<file path="config.mk">
export PLATFORM = asap7
export DESIGN_NAME = checkboard_cursor_ctrl_flat
export DESIGN_NICKNAME = d
export VERILOG_FILES = /design/src/rtl/checkboard_cursor_ctrl_if.sv /design/src/rtl/checkboard_cursor_ctrl.sv /design/src/flat_wrapper.sv
export SDC_FILE = /design/constraint.sdc
export NUM_CORES = 1
export LEC_CHECK = 0
export ABC_CLOCK_PERIOD_IN_PS = 300
export BUFFER_PORTS_ARGS = -buffer_cell BUFx2_ASAP7_75t_R
export CAP_MARGIN = 15
export CORE_MARGIN = 2
export CORE_UTILIZATION = 56
export CORNER = BC
export CTS_CLUSTER_DIAMETER = 5
export CTS_CLUSTER_SIZE = 40
export DETAILED_ROUTE_END_ITERATION = 6
export PLACE_DENSITY = 0.79
export SYNTH_ARGS = -nofsm -noshare
export SYNTH_HDL_FRONTEND = slang
export SYNTH_SLANG_ARGS = --single-unit
</file>
<file path="constraint.sdc">
# times in ps, capacitances in fF
create_clock -name Clock -period 300 [get_ports Clock]
set_clock_uncertainty 20 [all_clocks]
set_input_delay 45 -clock Clock [delete_from_list [all_inputs] [get_ports Clock]]
set_output_delay 45 -clock Clock [all_outputs]
set_load 1 [all_outputs]
</file>
<file path="src/rtl/checkboard_cursor_ctrl_if.sv">
// rtl/checkboard_cursor_ctrl_if.sv - Button/vsync inputs and marked-block outputs of the cursor controller
//
// Purpose: bundles everything the cursor controller exchanges with the board
// and the VGA/checkboard pipeline, apart from the clock and reset.
// Ports (signals):
//   iBtnUp/iBtnDown/iBtnLeft/iBtnRight : raw asynchronous push-buttons, active-high
//   iVGAVerticalSync                   : active-low vertical sync, Clock domain
//   oMarkedBlockPosX/oMarkedBlockPosY  : committed cursor column/row
//   oMoveEvent                         : one-cycle pulse per internal cursor move
// Modports: master = board/pipeline side, slave = cursor controller.
interface checkboard_cursor_ctrl_if;
  logic       iBtnUp;
  logic       iBtnDown;
  logic       iBtnLeft;
  logic       iBtnRight;
  logic       iVGAVerticalSync;
  logic [2:0] oMarkedBlockPosX;
  logic [2:0] oMarkedBlockPosY;
  logic       oMoveEvent;

  modport master (
    output iBtnUp, iBtnDown, iBtnLeft, iBtnRight, iVGAVerticalSync,
    input  oMarkedBlockPosX, oMarkedBlockPosY, oMoveEvent
  );

  modport slave (
    input  iBtnUp, iBtnDown, iBtnLeft, iBtnRight, iVGAVerticalSync,
    output oMarkedBlockPosX, oMarkedBlockPosY, oMoveEvent
  );
endinterface

</file>
<file path="src/rtl/checkboard_cursor_ctrl.sv">
// rtl/checkboard_cursor_ctrl.sv - Debounced push-button cursor with auto-repeat and vsync-aligned commit
//
// Purpose: synchronises, debounces and edge-detects four buttons, moves a
// wrap-around cursor on the block grid (with auto-repeat while held) and
// commits the position to the outputs only at the vsync falling edge.
// Ports:
//   Clock : single rising-edge clock
//   Reset : asynchronous active-low reset
//   bus   : checkboard_cursor_ctrl_if.slave (buttons, vsync, position, move pulse)
module checkboard_cursor_ctrl #(
  parameter int          GRID_X          = 4,
  parameter int          GRID_Y          = 4,
  parameter logic [15:0] DEBOUNCE_CYCLES = 16'd50000,
  parameter logic [23:0] REPEAT_DELAY    = 24'd5000000,
  parameter logic [23:0] REPEAT_RATE     = 24'd1250000
) (
  input logic                     Clock,
  input logic                     Reset,
  checkboard_cursor_ctrl_if.slave bus
);
  localparam logic [2:0] MaxX     = 3'(GRID_X - 1);
  localparam logic [2:0] MaxY     = 3'(GRID_Y - 1);
  localparam logic [1:0] DirUp    = 2'd0;
  localparam logic [1:0] DirDown  = 2'd1;
  localparam logic [1:0] DirLeft  = 2'd2;
  localparam logic [1:0] DirRight = 2'd3;

  typedef enum logic [1:0] {IDLE, DELAY, REPEAT} repeatStateT;

  logic [3:0]  btnRaw;
  logic [3:0]  sync1, sync2, stable, stablePrev, armed, pressEdge;
  logic [15:0] dbCnt [4];
  logic [1:0]  syncValid;

  repeatStateT state, stateNext;
  logic [23:0] rptCnt, rptCntNext;
  logic [1:0]  dir, dirNext, pressDir, moveDir;
  logic        doMove;

  logic [2:0]  posX, posY, markX, markY;
  logic        moveEvent, vsyncPrev;

  assign btnRaw = {bus.iBtnRight, bus.iBtnLeft, bus.iBtnDown, bus.iBtnUp};

  // A button only produces press edges once it has been seen released after
  // reset. syncValid marks when sync2 reflects the real pin rather than its
  // reset value, so a button held through reset stays unarmed until let go.
  always_ff @(posedge Clock or negedge Reset) begin
    if (!Reset) begin
      sync1      <= '0;
      sync2      <= '0;
      stable     <= '0;
      stablePrev <= '0;
      armed      <= '0;
      syncValid  <= '0;
      for (int i = 0; i < 4; i++) dbCnt[i] <= '0;
    end else begin
      sync1      <= btnRaw;
      sync2      <= sync1;
      stablePrev <= stable;
      syncValid  <= {syncValid[0], 1'b1};
      for (int i = 0; i < 4; i++) begin
        if (syncValid[1] && !sync2[i]) armed[i] <= 1'b1;
        if (sync2[i] == stable[i]) begin
          dbCnt[i] <= '0;
        end else if (dbCnt[i] == DEBOUNCE_CYCLES - 16'd1) begin
          stable[i] <= ~stable[i];
          dbCnt[i]  <= '0;
        end else begin
          dbCnt[i] <= dbCnt[i] + 16'd1;
        end
      end
    end
  end

  assign pressEdge = stable & ~stablePrev & armed;

  // Up > Down > Left > Right
  always_comb begin
    pressDir = DirRight;
    if (pressEdge[0])      pressDir = DirUp;
    else if (pressEdge[1]) pressDir = DirDown;
    else if (pressEdge[2]) pressDir = DirLeft;
  end

  always_ff @(posedge Clock or negedge Reset) begin
    if (!Reset) begin
      state  <= IDLE;
      rptCnt <= '0;
      dir    <= DirUp;
    end else begin
      state  <= stateNext;
      rptCnt <= rptCntNext;
      dir    <= dirNext;
    end
  end

  always_comb begin
    stateNext  = state;
    rptCntNext = rptCnt;
    dirNext    = dir;
    doMove     = 1'b0;
    moveDir    = dir;
    case (state)
      IDLE: begin
        if (|pressEdge) begin
          doMove     = 1'b1;
          moveDir    = pressDir;
          dirNext    = pressDir;
          rptCntNext = '0;
          stateNext  = DELAY;
        end
      end
      DELAY: begin
        // With REPEAT_DELAY == 0 the FSM parks here until release.
        if (!stable[dir]) begin
          stateNext = IDLE;
        end else if ((REPEAT_DELAY != 24'd0) && (rptCnt == REPEAT_DELAY - 24'd1)) begin
          doMove     = 1'b1;
          rptCntNext = '0;
          stateNext  = REPEAT;
        end else begin
          rptCntNext = rptCnt + 24'd1;
        end
      end
      REPEAT: begin
        if (!stable[dir]) begin
          stateNext = IDLE;
        end else if (rptCnt == REPEAT_RATE - 24'd1) begin
          doMove     = 1'b1;
          rptCntNext = '0;
        end else begin
          rptCntNext = rptCnt + 24'd1;
        end
      end
      default: stateNext = IDLE;
    endcase
  end

  // The commit samples the pre-move position when both happen on one edge.
  always_ff @(posedge Clock or negedge Reset) begin
    if (!Reset) begin
      posX      <= '0;
      posY      <= '0;
      markX     <= '0;
      markY     <= '0;
      moveEvent <= 1'b0;
      vsyncPrev <= 1'b1;
    end else begin
      moveEvent <= doMove;
      vsyncPrev <= bus.iVGAVerticalSync;
      if (vsyncPrev && !bus.iVGAVerticalSync) begin
        markX <= posX;
        markY <= posY;
      end
      if (doMove) begin
        case (moveDir)
          DirUp:    posY <= (posY == 3'd0) ? MaxY : posY - 3'd1;
          DirDown:  posY <= (posY == MaxY) ? 3'd0 : posY + 3'd1;
          DirLeft:  posX <= (posX == 3'd0) ? MaxX : posX - 3'd1;
          default:  posX <= (posX == MaxX) ? 3'd0 : posX + 3'd1;
        endcase
      end
    end
  end

  assign bus.oMarkedBlockPosX = markX;
  assign bus.oMarkedBlockPosY = markY;
  assign bus.oMoveEvent       = moveEvent;
endmodule

</file>
<file path="src/flat_wrapper.sv">
// flat-port wrapper written by rule: the top's interface ports become plain ports
module checkboard_cursor_ctrl_flat 
#(
  parameter int          GRID_X          = 4,
  parameter int          GRID_Y          = 4,
  parameter logic [15:0] DEBOUNCE_CYCLES = 16'd50000,
  parameter logic [23:0] REPEAT_DELAY    = 24'd5000000,
  parameter logic [23:0] REPEAT_RATE     = 24'd1250000
)
  (Clock, Reset, bus_iBtnUp, bus_iBtnDown, bus_iBtnLeft, bus_iBtnRight, bus_iVGAVerticalSync, bus_oMarkedBlockPosX, bus_oMarkedBlockPosY, bus_oMoveEvent);
  checkboard_cursor_ctrl_if bus_i ();
  input logic Clock;
  input logic Reset;
  input wire logic [$bits(bus_i.iBtnUp)-1:0] bus_iBtnUp;
  input wire logic [$bits(bus_i.iBtnDown)-1:0] bus_iBtnDown;
  input wire logic [$bits(bus_i.iBtnLeft)-1:0] bus_iBtnLeft;
  input wire logic [$bits(bus_i.iBtnRight)-1:0] bus_iBtnRight;
  input wire logic [$bits(bus_i.iVGAVerticalSync)-1:0] bus_iVGAVerticalSync;
  output wire logic [$bits(bus_i.oMarkedBlockPosX)-1:0] bus_oMarkedBlockPosX;
  output wire logic [$bits(bus_i.oMarkedBlockPosY)-1:0] bus_oMarkedBlockPosY;
  output wire logic [$bits(bus_i.oMoveEvent)-1:0] bus_oMoveEvent;
  assign bus_i.iBtnUp = bus_iBtnUp;
  assign bus_i.iBtnDown = bus_iBtnDown;
  assign bus_i.iBtnLeft = bus_iBtnLeft;
  assign bus_i.iBtnRight = bus_iBtnRight;
  assign bus_i.iVGAVerticalSync = bus_iVGAVerticalSync;
  assign bus_oMarkedBlockPosX = bus_i.oMarkedBlockPosX;
  assign bus_oMarkedBlockPosY = bus_i.oMarkedBlockPosY;
  assign bus_oMoveEvent = bus_i.oMoveEvent;
  checkboard_cursor_ctrl #(.GRID_X(GRID_X), .GRID_Y(GRID_Y), .DEBOUNCE_CYCLES(DEBOUNCE_CYCLES), .REPEAT_DELAY(REPEAT_DELAY), .REPEAT_RATE(REPEAT_RATE)) u_core (.Clock(Clock), .Reset(Reset), .bus(bus_i));
endmodule
</file>
==> metrics.yaml, run 1 <==
logic_synthesis:
  synth_ff_type: "DFFASRHQNx1"
  avgSynthCellArea_um2: 0.160
  ys_ff_latch: 128
  yosys_warnings: 1
  synth_cell_types: 27
  yosysSeqAreaShare_pct: 54.5
  synth.cell_area_um2: 89.0
  async_reset_ff_share_pct: 100
  postSynthCellCount: 557
setup_path:
  worstSetupStartpointType: "register"
  r2r-start: "u_core.dbCnt[18]"
  rr_worst_depth: 7
  cp_max_fo: 4
  r2r_end: "u_core.dbCnt[31]"
  rrSetupSlack_ps: 13
  worstPathArrival_ps: 316
  crit_required_ps: 329
  critical_path_class: "reg2reg"
  endpoint_kind: "register"
clock_tree:
  root_buffer: "BUFx4"
  cts_buffers: 17
  post_cts_resized: 0
  post-cts-setup-buffers: 0
  cts_max_level: 4
  clock-sinks: 128
  clk_pin_slew_ps: 11
  cts_tree: "done"
  clockBufferDepth: 2
  clkLatencyLatePin_ps: 62
  cts_hold_buf: 25
layout:
  antenna_cells: 0
  fin_nets: 760
  instances_no_fill: 858
  syn_to_final_growth_pct: 19.9
  fillers: 760
  utilization_pct: 68.6
  layout-drive-gt1-share_pct: 27.2
die:
  rows: 46
  fp.dieArea_um2: 276
  start_util_pct: 57.2
  ioPinCount: 14
  chipHeight_um: 16.6
  die_w_um: 16.6
  core_um2: 156
sta:
  fmax_ghz: 3.48
  fin_setup_tns_ps: 0
  layout_min_cycle_time_ps: 287
  slew_headroom_pct: 47.5
  hold_violations: 0
  setup_viol: 0
  rsz0062_at_grt: "no"
  period_share_pct: 95.7
  worstMarginPinSlew_ps: 168
  report.final.slew_viol_count: 0
grt:
  grt_pass1_vias: 5260
  overflow: 0
  grt_util_all_layers_pct: 6.44
  grt_pass1_wl_um: 2420
  grt_max_degree: 50
power_and_ir_drop:
  intPower_uw: 906
  pwr-share-clk_pct: 59.7
  power_frac_comb_pct: 7.0
  total_power_mw: 1.21
  seqPwrFrac_pct: 33.3
  p_sw_uw: 306
  power.leakage_nw: 50.6
  switching_share_pct: 25.2
  p_per_area_nw_per_um2: 11300
  max-vdd-ir-drop_mv: 4.04
detailed_routing:
  drt-wirelength-per-cell_um: 1.64
  ant_nets: 0
  routed_wl_um: 1410
  drc: 0
  num_vias: 5719
  firstDrtPassIters: 4
  drtIter0Drc: 234
  viasPerCell: 6.67
placed_design:
  hpwl_um: 983
  portBuffers: 13
  placedCellCount: 801
  gp_congestion: 0.579
min_path:
  hold_path_class: "in2async"
outcome:
  status: "complete, no violations"
flow_run:
  max-cap-violations: 0
## stage by stage
step | setup slack [ps] | hold WS (ps) | cell area, um2
final | 12.9 | 8.16 | 107
after global placement | 20.8 | 11.0 | 99.6
after detailed placement | 15.9 | 11.4 | 99.6
after CTS | 14.0 | 7.31 | 107
after global routing | 7.80 | 6.32 | 107
after floorplan | 0.0299 | -0.792 | 94.6
## critical path: stages (launching register included)
cell,delay [ps]
DFFASRHQNx1,49
OR4x1,32
OR5x1,37
OR4x1,36
OR3x1,32
OR3x1,27
XOR2x2,27
AND2x4,13
## registers in the layout, indices dropped and copies added, names as in the netlist
name / count
u_core.bus.oMarkedBlockPosY: 3
u_core.state: 2
u_core.sync1: 4
u_core.sync2: 4
u_core.dir: 2
u_core.dbCnt: 64
u_core.rptCnt: 24
u_core.syncValid: 2
u_core.bus.oMarkedBlockPosX: 3
u_core.stable: 4
u_core.armed: 4
u_core.stablePrev: 4
u_core.posY: 3
u_core.vsyncPrev: 1
u_core.bus.oMoveEvent: 1
u_core.posX: 3
## how the worst max path moves through the flow
stage	start	to	slack, ps	cells after the start
floorplan	u_core.dbCnt[16]	u_core.dbCnt[31]	0.03	7
global placement	u_core.dbCnt[2]	u_core.dbCnt[15]	21	7
detailed placement	u_core.dbCnt[18]	u_core.dbCnt[31]	16	7
CTS	u_core.dbCnt[2]	u_core.dbCnt[15]	14	7
global route	u_core.dbCnt[2]	u_core.dbCnt[15]	8	7
finish	u_core.dbCnt[18]	u_core.dbCnt[31]	13	7
## per-layer routing
metal	vias to the layer above	track usage [%]	part of all wire, %	wire length [um]
M7	-	0	0	0
M1	2172	-	-	-
M5	0	1.55	1.5	21
M3	301	13.2	53	754
M4	29	1.99	7.9	111
M2	3217	14.6	37	522
M6	0	0	0	0
## cells in the mapped netlist, types with 2 or more instances
cell,count,area (um2)
AND5x1,5,0.583
BUFx2,10,0.729
AND2x4,2,0.292
NAND2x1,57,4.99
NOR2x1,13,1.14
OR4x1,25,2.55
AND3x1,60,5.25
OR2x2,25,2.19
OR3x1,33,2.89
OA211x2,4,0.467
DFFASRHQNx1,128,48.5
AND4x1,12,1.22
NOR3x1,2,0.321
OR5x1,13,1.52
OA33x2,2,0.292
AO21x1,3,0.262
OAI21x1,21,2.45
AND2x2,35,3.06
AOI21x1,5,0.583
XNOR2x2,9,1.44
OA21x2,13,1.33
INVx1,50,2.19
XOR2x2,26,4.17
## kinds of logic (layout without fill, tap and decap cells)
| kind of cell | count (synthesis) | in the layout | synth area share, % |
|---|---|---|---|
| buffers and inverters | 60 | 141 | 3.28 |
| AND/OR/NAND/NOR | 282 | 282 | 29.2 |
| flip-flops | 128 | 128 | 54.5 |
| other | 1 | 129 | 0.0491 |
| AO/OA/AOI/OAI | 51 | 51 | 6.67 |
| XOR/XNOR | 35 | 35 | 6.31 |
## cells in the final DEF, fill, tap and decap left out, drive strengths merged
cell	count
AO221	1
AO21	3
INV	52
OA21	13
AND4	12
TIEHI	129
OR2	25
DFFASRHQN	128
AO211	1
OAI21	21
OR4	25
NOR2	13
XOR2	26
AND5	5
NAND2	57
OR3	33
NOR3	2
AND3	60
OA211	4
AOI211	1
XNOR2	9
OA33	2
AND2	37
AOI21	5
BUF	89
OR5	13
## power by group through the flow
stage          clock network (mW)  logic [mW]  registers, mW
6_report                    0.724      0.0846          0.403
5_1_grt                     0.754      0.0902          0.404
4_1_cts                     0.729      0.0842          0.404
3_5_place_dp                    0      0.0768          0.412
3_3_place_gp                    0      0.0758          0.411
2_1_floorplan                   0      0.0453          0.414
## area by class of cell
class                   instances  area, um2  area share (%)
clock buffers                  30       5.26            4.93
clock inverters                 2      0.146           0.137
inverters                      50       2.19            2.05
multi-input cells             368       37.5            35.2
flip-flops and latches        128       48.5            45.4
well taps                      92       2.68            2.51
tie cells                     129       5.64            5.28
repair buffers                 59       4.80            4.49
Note: power is estimated with default switching activity, not from simulation.
==> run 2: changes to the inputs <==
==> constraint.sdc (replaced) <==
# times in ps, capacitances in fF
create_clock -name Clock -period 300 [get_ports Clock]
set_clock_uncertainty 20 [all_clocks]
set_input_delay 30 -clock Clock [delete_from_list [all_inputs] [get_ports Clock]]
set_output_delay 30 -clock Clock [all_outputs]
set_load 1 [all_outputs]
==> run 2 against run 1 <==
Largest power group unchanged. First-iteration DRC count decreased by 27%. Critical path type unchanged. Clock power up 11%. Non-clock buffer count is 7 higher. Cell area is 1.0% higher. Critical endpoint is now u_core.dbCnt[15].
==> metrics.yaml, run 2 (synthesized netlist as in run 1, its figures left out) <==
outcome:
  status: "complete, no violations"
sta:
  fin_setup_tns_ps: 0
  rsz0062_at_grt: "no"
  fmax_ghz: 3.46
  slew_headroom_pct: 38.9
  period_share_pct: 96.4
  setup_ws_ps: 10.8
  report.final.slew_viol_count: 0
  hold_violations: 0
  layout_min_cycle_time_ps: 289
  worstMarginPinSlew_ps: 196
  setup_viol: 0
setup_path:
  critical_path_class: "reg2reg"
  endpoint_kind: "register"
  worstSetupEndpoint: "u_core.dbCnt[15]"
  cp_max_fo: 5
  crit_required_ps: 326
  rr_worst_depth: 7
  rrSetupSlack_ps: 11
  critPathLaunch: "u_core.dbCnt[2]"
  r2r_end: "u_core.dbCnt[15]"
  worstSetupStartpointType: "register"
  r2r-start: "u_core.dbCnt[2]"
  worstPathArrival_ps: 316
clock_tree:
  root_buffer: "BUFx4"
  clk_pin_slew_ps: 12
  clockBufferDepth: 2
  post-cts-setup-buffers: 0
  cts_max_level: 4
  cts_buffers: 17
  clkLatencyLatePin_ps: 62
  cts_tree: "done"
  clock-sinks: 128
layout:
  syn_to_final_growth_pct: 21.2
  top_regs: "u_core.dbCnt: 64 flops, u_core.rptCnt: 24 flops"
  multi_input_area_um2: 37.5
  fillers: 721
  antenna_cells: 0
  final_common_cell: "TIEHIx1"
  regArea_um2: 48.5
  top_register: "u_core.dbCnt"
  largest_reg_flops: 64
  final_cell_mix: "TIEHIx1, DFFASRHQNx1, AND3x1"
  final_area_um2: 108
  layout-drive-gt1-share_pct: 27.8
  fin_nets: 767
placed_design:
  dpl_worst_slack_ps: 16.2
  place_area_um2: 99.5
  hpwl_um: 1000
  gp_congestion: 0.568
  portBuffers: 13
die:
  start_util_pct: 57.2
  core_um2: 156
  die_w_um: 16.6
  rows: 46
  ioPinCount: 14
  fp.dieArea_um2: 276
  chipHeight_um: 16.6
detailed_routing:
  viasPerCell: 6.74
  num_vias: 5834
  ant_nets: 0
  wl_m2_um: 546
  routed_wl_um: 1480
  m3WireLength_um: 788
  wl_m4_um: 115
  drtIter0Drc: 171
  firstDrtPassIters: 4
  drc: 0
  drt-wirelength-per-cell_um: 1.71
min_path:
  hold_path_class: "in2async"
grt:
  grt_pass1_wl_um: 2510
  overflow: 0
  grt_max_degree: 58
  grt_pass1_vias: 5382
  grt_util_all_layers_pct: 6.73
power_and_ir_drop:
  p_per_area_nw_per_um2: 12000
  power.leakage_nw: 51.6
  max-vdd-ir-drop_mv: 5.87
flow_run:
  max-cap-violations: 0
## run 2: changes by cell type in the layout (fill, tap and decap cells not counted)
cell	before	now
INVx4	0	2
BUFx3	19	22
BUFx6f	3	1
BUFx12	4	8
## run 2: worst max-delay path, stage by stage (launching register included)
cell and delay, ps:
DFFASRHQNx1 48, OR5x1 44, OR3x1 33, OR5x1 44, OR3x1 29, OR2x2 26
OAI21x1 10, AND3x1 19
## run 2: worst min path at each step
stage | end | slack (ps) | cells after the start
4_1_cts | u_core.vsyncPrev | 4 | 6
3_5_place_dp | u_core.sync2[1] | 11 | 1
2_1_floorplan | u_core.vsyncPrev | -16 | 0
6_report | u_core.vsyncPrev | 5 | 6
3_3_place_gp | u_core.sync2[1] | 11 | 1
5_1_grt | u_core.vsyncPrev | 4 | 6
## run 2: power breakdown
part | internal [mW] | leakage [nW] | total (mW) | switching, mW
combinational | 0.0338 | 32.6 | 0.0865 | 0.0527
sequential | 0.397 | 13.2 | 0.403 | 0.00640
clock | 0.544 | 5.72 | 0.805 | 0.261
## run 2: through the flow
| stage | power [mW] | util [%] | instances | hold slack (ps) |
|---|---|---|---|---|
| 3_5_place_dp | 0.488 | 64.0 | 802 | 11.2 |
| 4_1_cts | 1.30 | 69.3 | 865 | 4.19 |
| 5_1_grt | 1.33 | 69.3 | 865 | 4.22 |
| 2_1_floorplan | 0.459 | - | 685 | -15.8 |
| 6_report | 1.29 | 69.3 | 865 | 4.61 |
| 3_3_place_gp | 0.487 | 64.0 | 802 | 11.1 |
## run 2: final cells by class
cell class,instances,area share (%)
sequential,128,45.0
clock buffer,28,5.34
multi-input combinational,368,34.8
timing repair buffer,66,4.83
clock inverter,4,0.297
tap,92,2.49
tie,129,5.23
inverter,50,2.03
## run 2: timing repair
item                                   in CTS  in global routing
endpoints found under the hold margin      69                  0
hold buffers                               31                  0
gates resized for setup                     0                  0
## run 2: layer usage
metal / global-route usage, % / share of wire, % / up-vias
M1: - / - / 2186
M2: 14.8 / 37 / 3323
M3: 14.0 / 53 / 287
M4: 2.30 / 7.8 / 38
M5: 1.58 / 1.8 / 0
M6: 0 / 0 / 0
M7: 0 / 0 / -
==> run 3: changes to the inputs <==
--- a/config.mk
+++ b/config.mk
@@ -15,6 +15,7 @@
 export CTS_CLUSTER_SIZE = 40
 export DETAILED_ROUTE_END_ITERATION = 6
 export PLACE_DENSITY = 0.79
+export REMOVE_ABC_BUFFERS = 1
 export SYNTH_ARGS = -nofsm -noshare
 export SYNTH_HDL_FRONTEND = slang
 export SYNTH_SLANG_ARGS = --single-unit
==> run 3 against run 2 <==
The flow now finishes with violations (negative hold slack). Die area unchanged. Power down 6.7%. Critical path depth is the same. Setup slack worse by 5.9 ps. Utilization is 0.69 points lower. Maximum frequency decreased by 2.0%. Combinational power decreased by 3.1%. Clock power fell by 11%. Register-to-register slack got worse by 6 ps. Sequential share of layout area rose by 0.45 points. Cell area down 1.0%. Flip-flop and latch count stayed put.
==> metrics.yaml, run 3 (synthesized netlist as in run 1, its figures left out) <==
die:
  start_util_pct: 57.2
  core_um2: 156
  ioPinCount: 14
  fp.dieArea_um2: 276
  die_w_um: 16.6
  chipHeight_um: 16.6
  rows: 46
setup_path:
  critical_path_class: "reg2reg"
  worstSetupStartpointType: "register"
  worstPathArrival_ps: 320
  endpoint_kind: "register"
  crit_required_ps: 325
  cp_max_fo: 5
placed_design:
  hpwl_um: 973
  gp_congestion: 0.549
  portBuffers: 13
  place_area_um2: 99.3
  placedCellCount: 799
power_and_ir_drop:
  intPower_uw: 902
  total_power_mw: 1.21
  switching_share_pct: 25.3
  p_per_area_nw_per_um2: 11300
  pwr-share-clk_pct: 59.6
  seqPwrFrac_pct: 33.4
  power_frac_comb_pct: 6.9
  power.leakage_nw: 50.5
  max-vdd-ir-drop_mv: 4.03
  p_sw_uw: 306
min_path:
  hold_path_class: "in2async"
layout:
  layout-drive-gt1-share_pct: 27.2
  syn_to_final_growth_pct: 19.9
  fin_nets: 762
  top_regs: "u_core.dbCnt: 64 flops, u_core.rptCnt: 24 flops"
  fillers: 738
  final_area_um2: 107
  final_cell_mix: "TIEHIx1, DFFASRHQNx1, AND3x1"
  largest_reg_flops: 64
  top_register: "u_core.dbCnt"
  final_common_cell: "TIEHIx1"
  antenna_cells: 0
  instances_no_fill: 859
detailed_routing:
  routed_wl_um: 1430
  ant_nets: 0
  drt-wirelength-per-cell_um: 1.67
  drtIter0Drc: 167
  num_vias: 5745
  firstDrtPassIters: 4
  viasPerCell: 6.69
  drc: 0
sta:
  holdWs_ps: -2.99
  worstMarginPinSlew_ps: 149
  period_share_pct: 98.4
  fmax_ghz: 3.39
  layout_min_cycle_time_ps: 295
  fin_setup_tns_ps: 0
  report.final.slew_viol_count: 0
  hold_violations: 6
  slew_headroom_pct: 53.3
  rsz0062_at_grt: "no"
  setup_viol: 0
grt:
  grt_util_all_layers_pct: 6.49
  overflow: 0
  grt_max_degree: 65
  grt_pass1_vias: 5432
  grt_pass1_wl_um: 2440
clock_tree:
  post-cts-setup-buffers: 0
  cts_buffers: 17
  root_buffer: "BUFx4"
  clkLatencyLatePin_ps: 61
  post_cts_resized: 0
  clk_pin_slew_ps: 10
  clock-sinks: 128
  cts_max_level: 4
  clockBufferDepth: 2
  cts_tree: "done"
outcome:
  violations: "negative hold slack"
  status: "finished, violations left"
flow_run:
  max-cap-violations: 0
## run 3: cell types whose count changed in the layout (fill, tap and decap cells not counted), sizes merged
cell / delta
BUF: -4
INV: -2
## run 3: routing by layer
metal	GRT usage [%]	routed length [um]	part of all wire, %	up-vias
M4	2.15	97	6.8	33
M5	1.69	29	2.0	0
M1	-	-	-	2175
M6	0	0	0	0
M3	13.9	783	55	260
M2	13.7	521	36	3277
M7	0	0	0	-
## run 3: per-stage QoR
stage | setup WS (ps) | utilization (%) | hold WS [ps]
after global routing | 0.279 | 68.6 | 5.18
after detailed placement | 10.4 | 63.8 | 11.1
after CTS | 6.56 | 68.6 | 4.94
after floorplan | -12.3 | - | -15.8
after global placement | 15.4 | 63.8 | 11.1
final | 4.95 | 68.6 | -2.99
## run 3: path summary, 6_finish.rpt
check                                    start              endpoint  slack (ps)  cells after the start
hold / removal                           Reset  u_core.stablePrev[0]          -3                      5
setup / recovery               u_core.dbCnt[1]      u_core.dbCnt[15]           5                      7
setup reg to reg               u_core.dbCnt[1]      u_core.dbCnt[15]           5                      7
hold reg to reg            u_core.syncValid[0]   u_core.syncValid[1]           9                      1
max in group asynchronous                Reset      u_core.vsyncPrev         179                      5
min in group Clock                bus_iBtnDown       u_core.sync1[1]           7                      6
## run 3: repair_timing
item / 4_1_cts / 5_1_grt
endpoints found under the hold margin: 51 / 0
hold buffers: 29 / 0
endpoints found under the setup margin: 0 / 0
## run 3: cell type report
class | instances | area, um2 | share of cell area, %
inverters | 50 | 2.19 | 2.05
clock inverters | 2 | 0.160 | 0.150
repair buffers | 61 | 4.86 | 4.55
well taps | 92 | 2.68 | 2.51
clock buffers | 29 | 5.19 | 4.86
flip-flops and latches | 128 | 48.5 | 45.4
multi-input cells | 368 | 37.5 | 35.2
tie cells | 129 | 5.64 | 5.28
## run 3: power by group through the flow
| stage | clock network, mW | logic [mW] | registers (mW) |
|---|---|---|---|
| after floorplan | 0 | 0.0443 | 0.414 |
| after global placement | 0 | 0.0735 | 0.412 |
| after detailed placement | 0 | 0.0747 | 0.412 |
| after CTS | 0.726 | 0.0831 | 0.404 |
| after global routing | 0.751 | 0.0891 | 0.404 |
| final | 0.720 | 0.0838 | 0.404 |
## run 3: worst max-delay path, stage by stage (launching register included)
cell and delay [ps]:
DFFASRHQNx1 51, OR5x1 45, OR3x1 32, OR5x1 44
OR3x1 29, OR2x2 26, OAI21x1 11, AND3x1 20
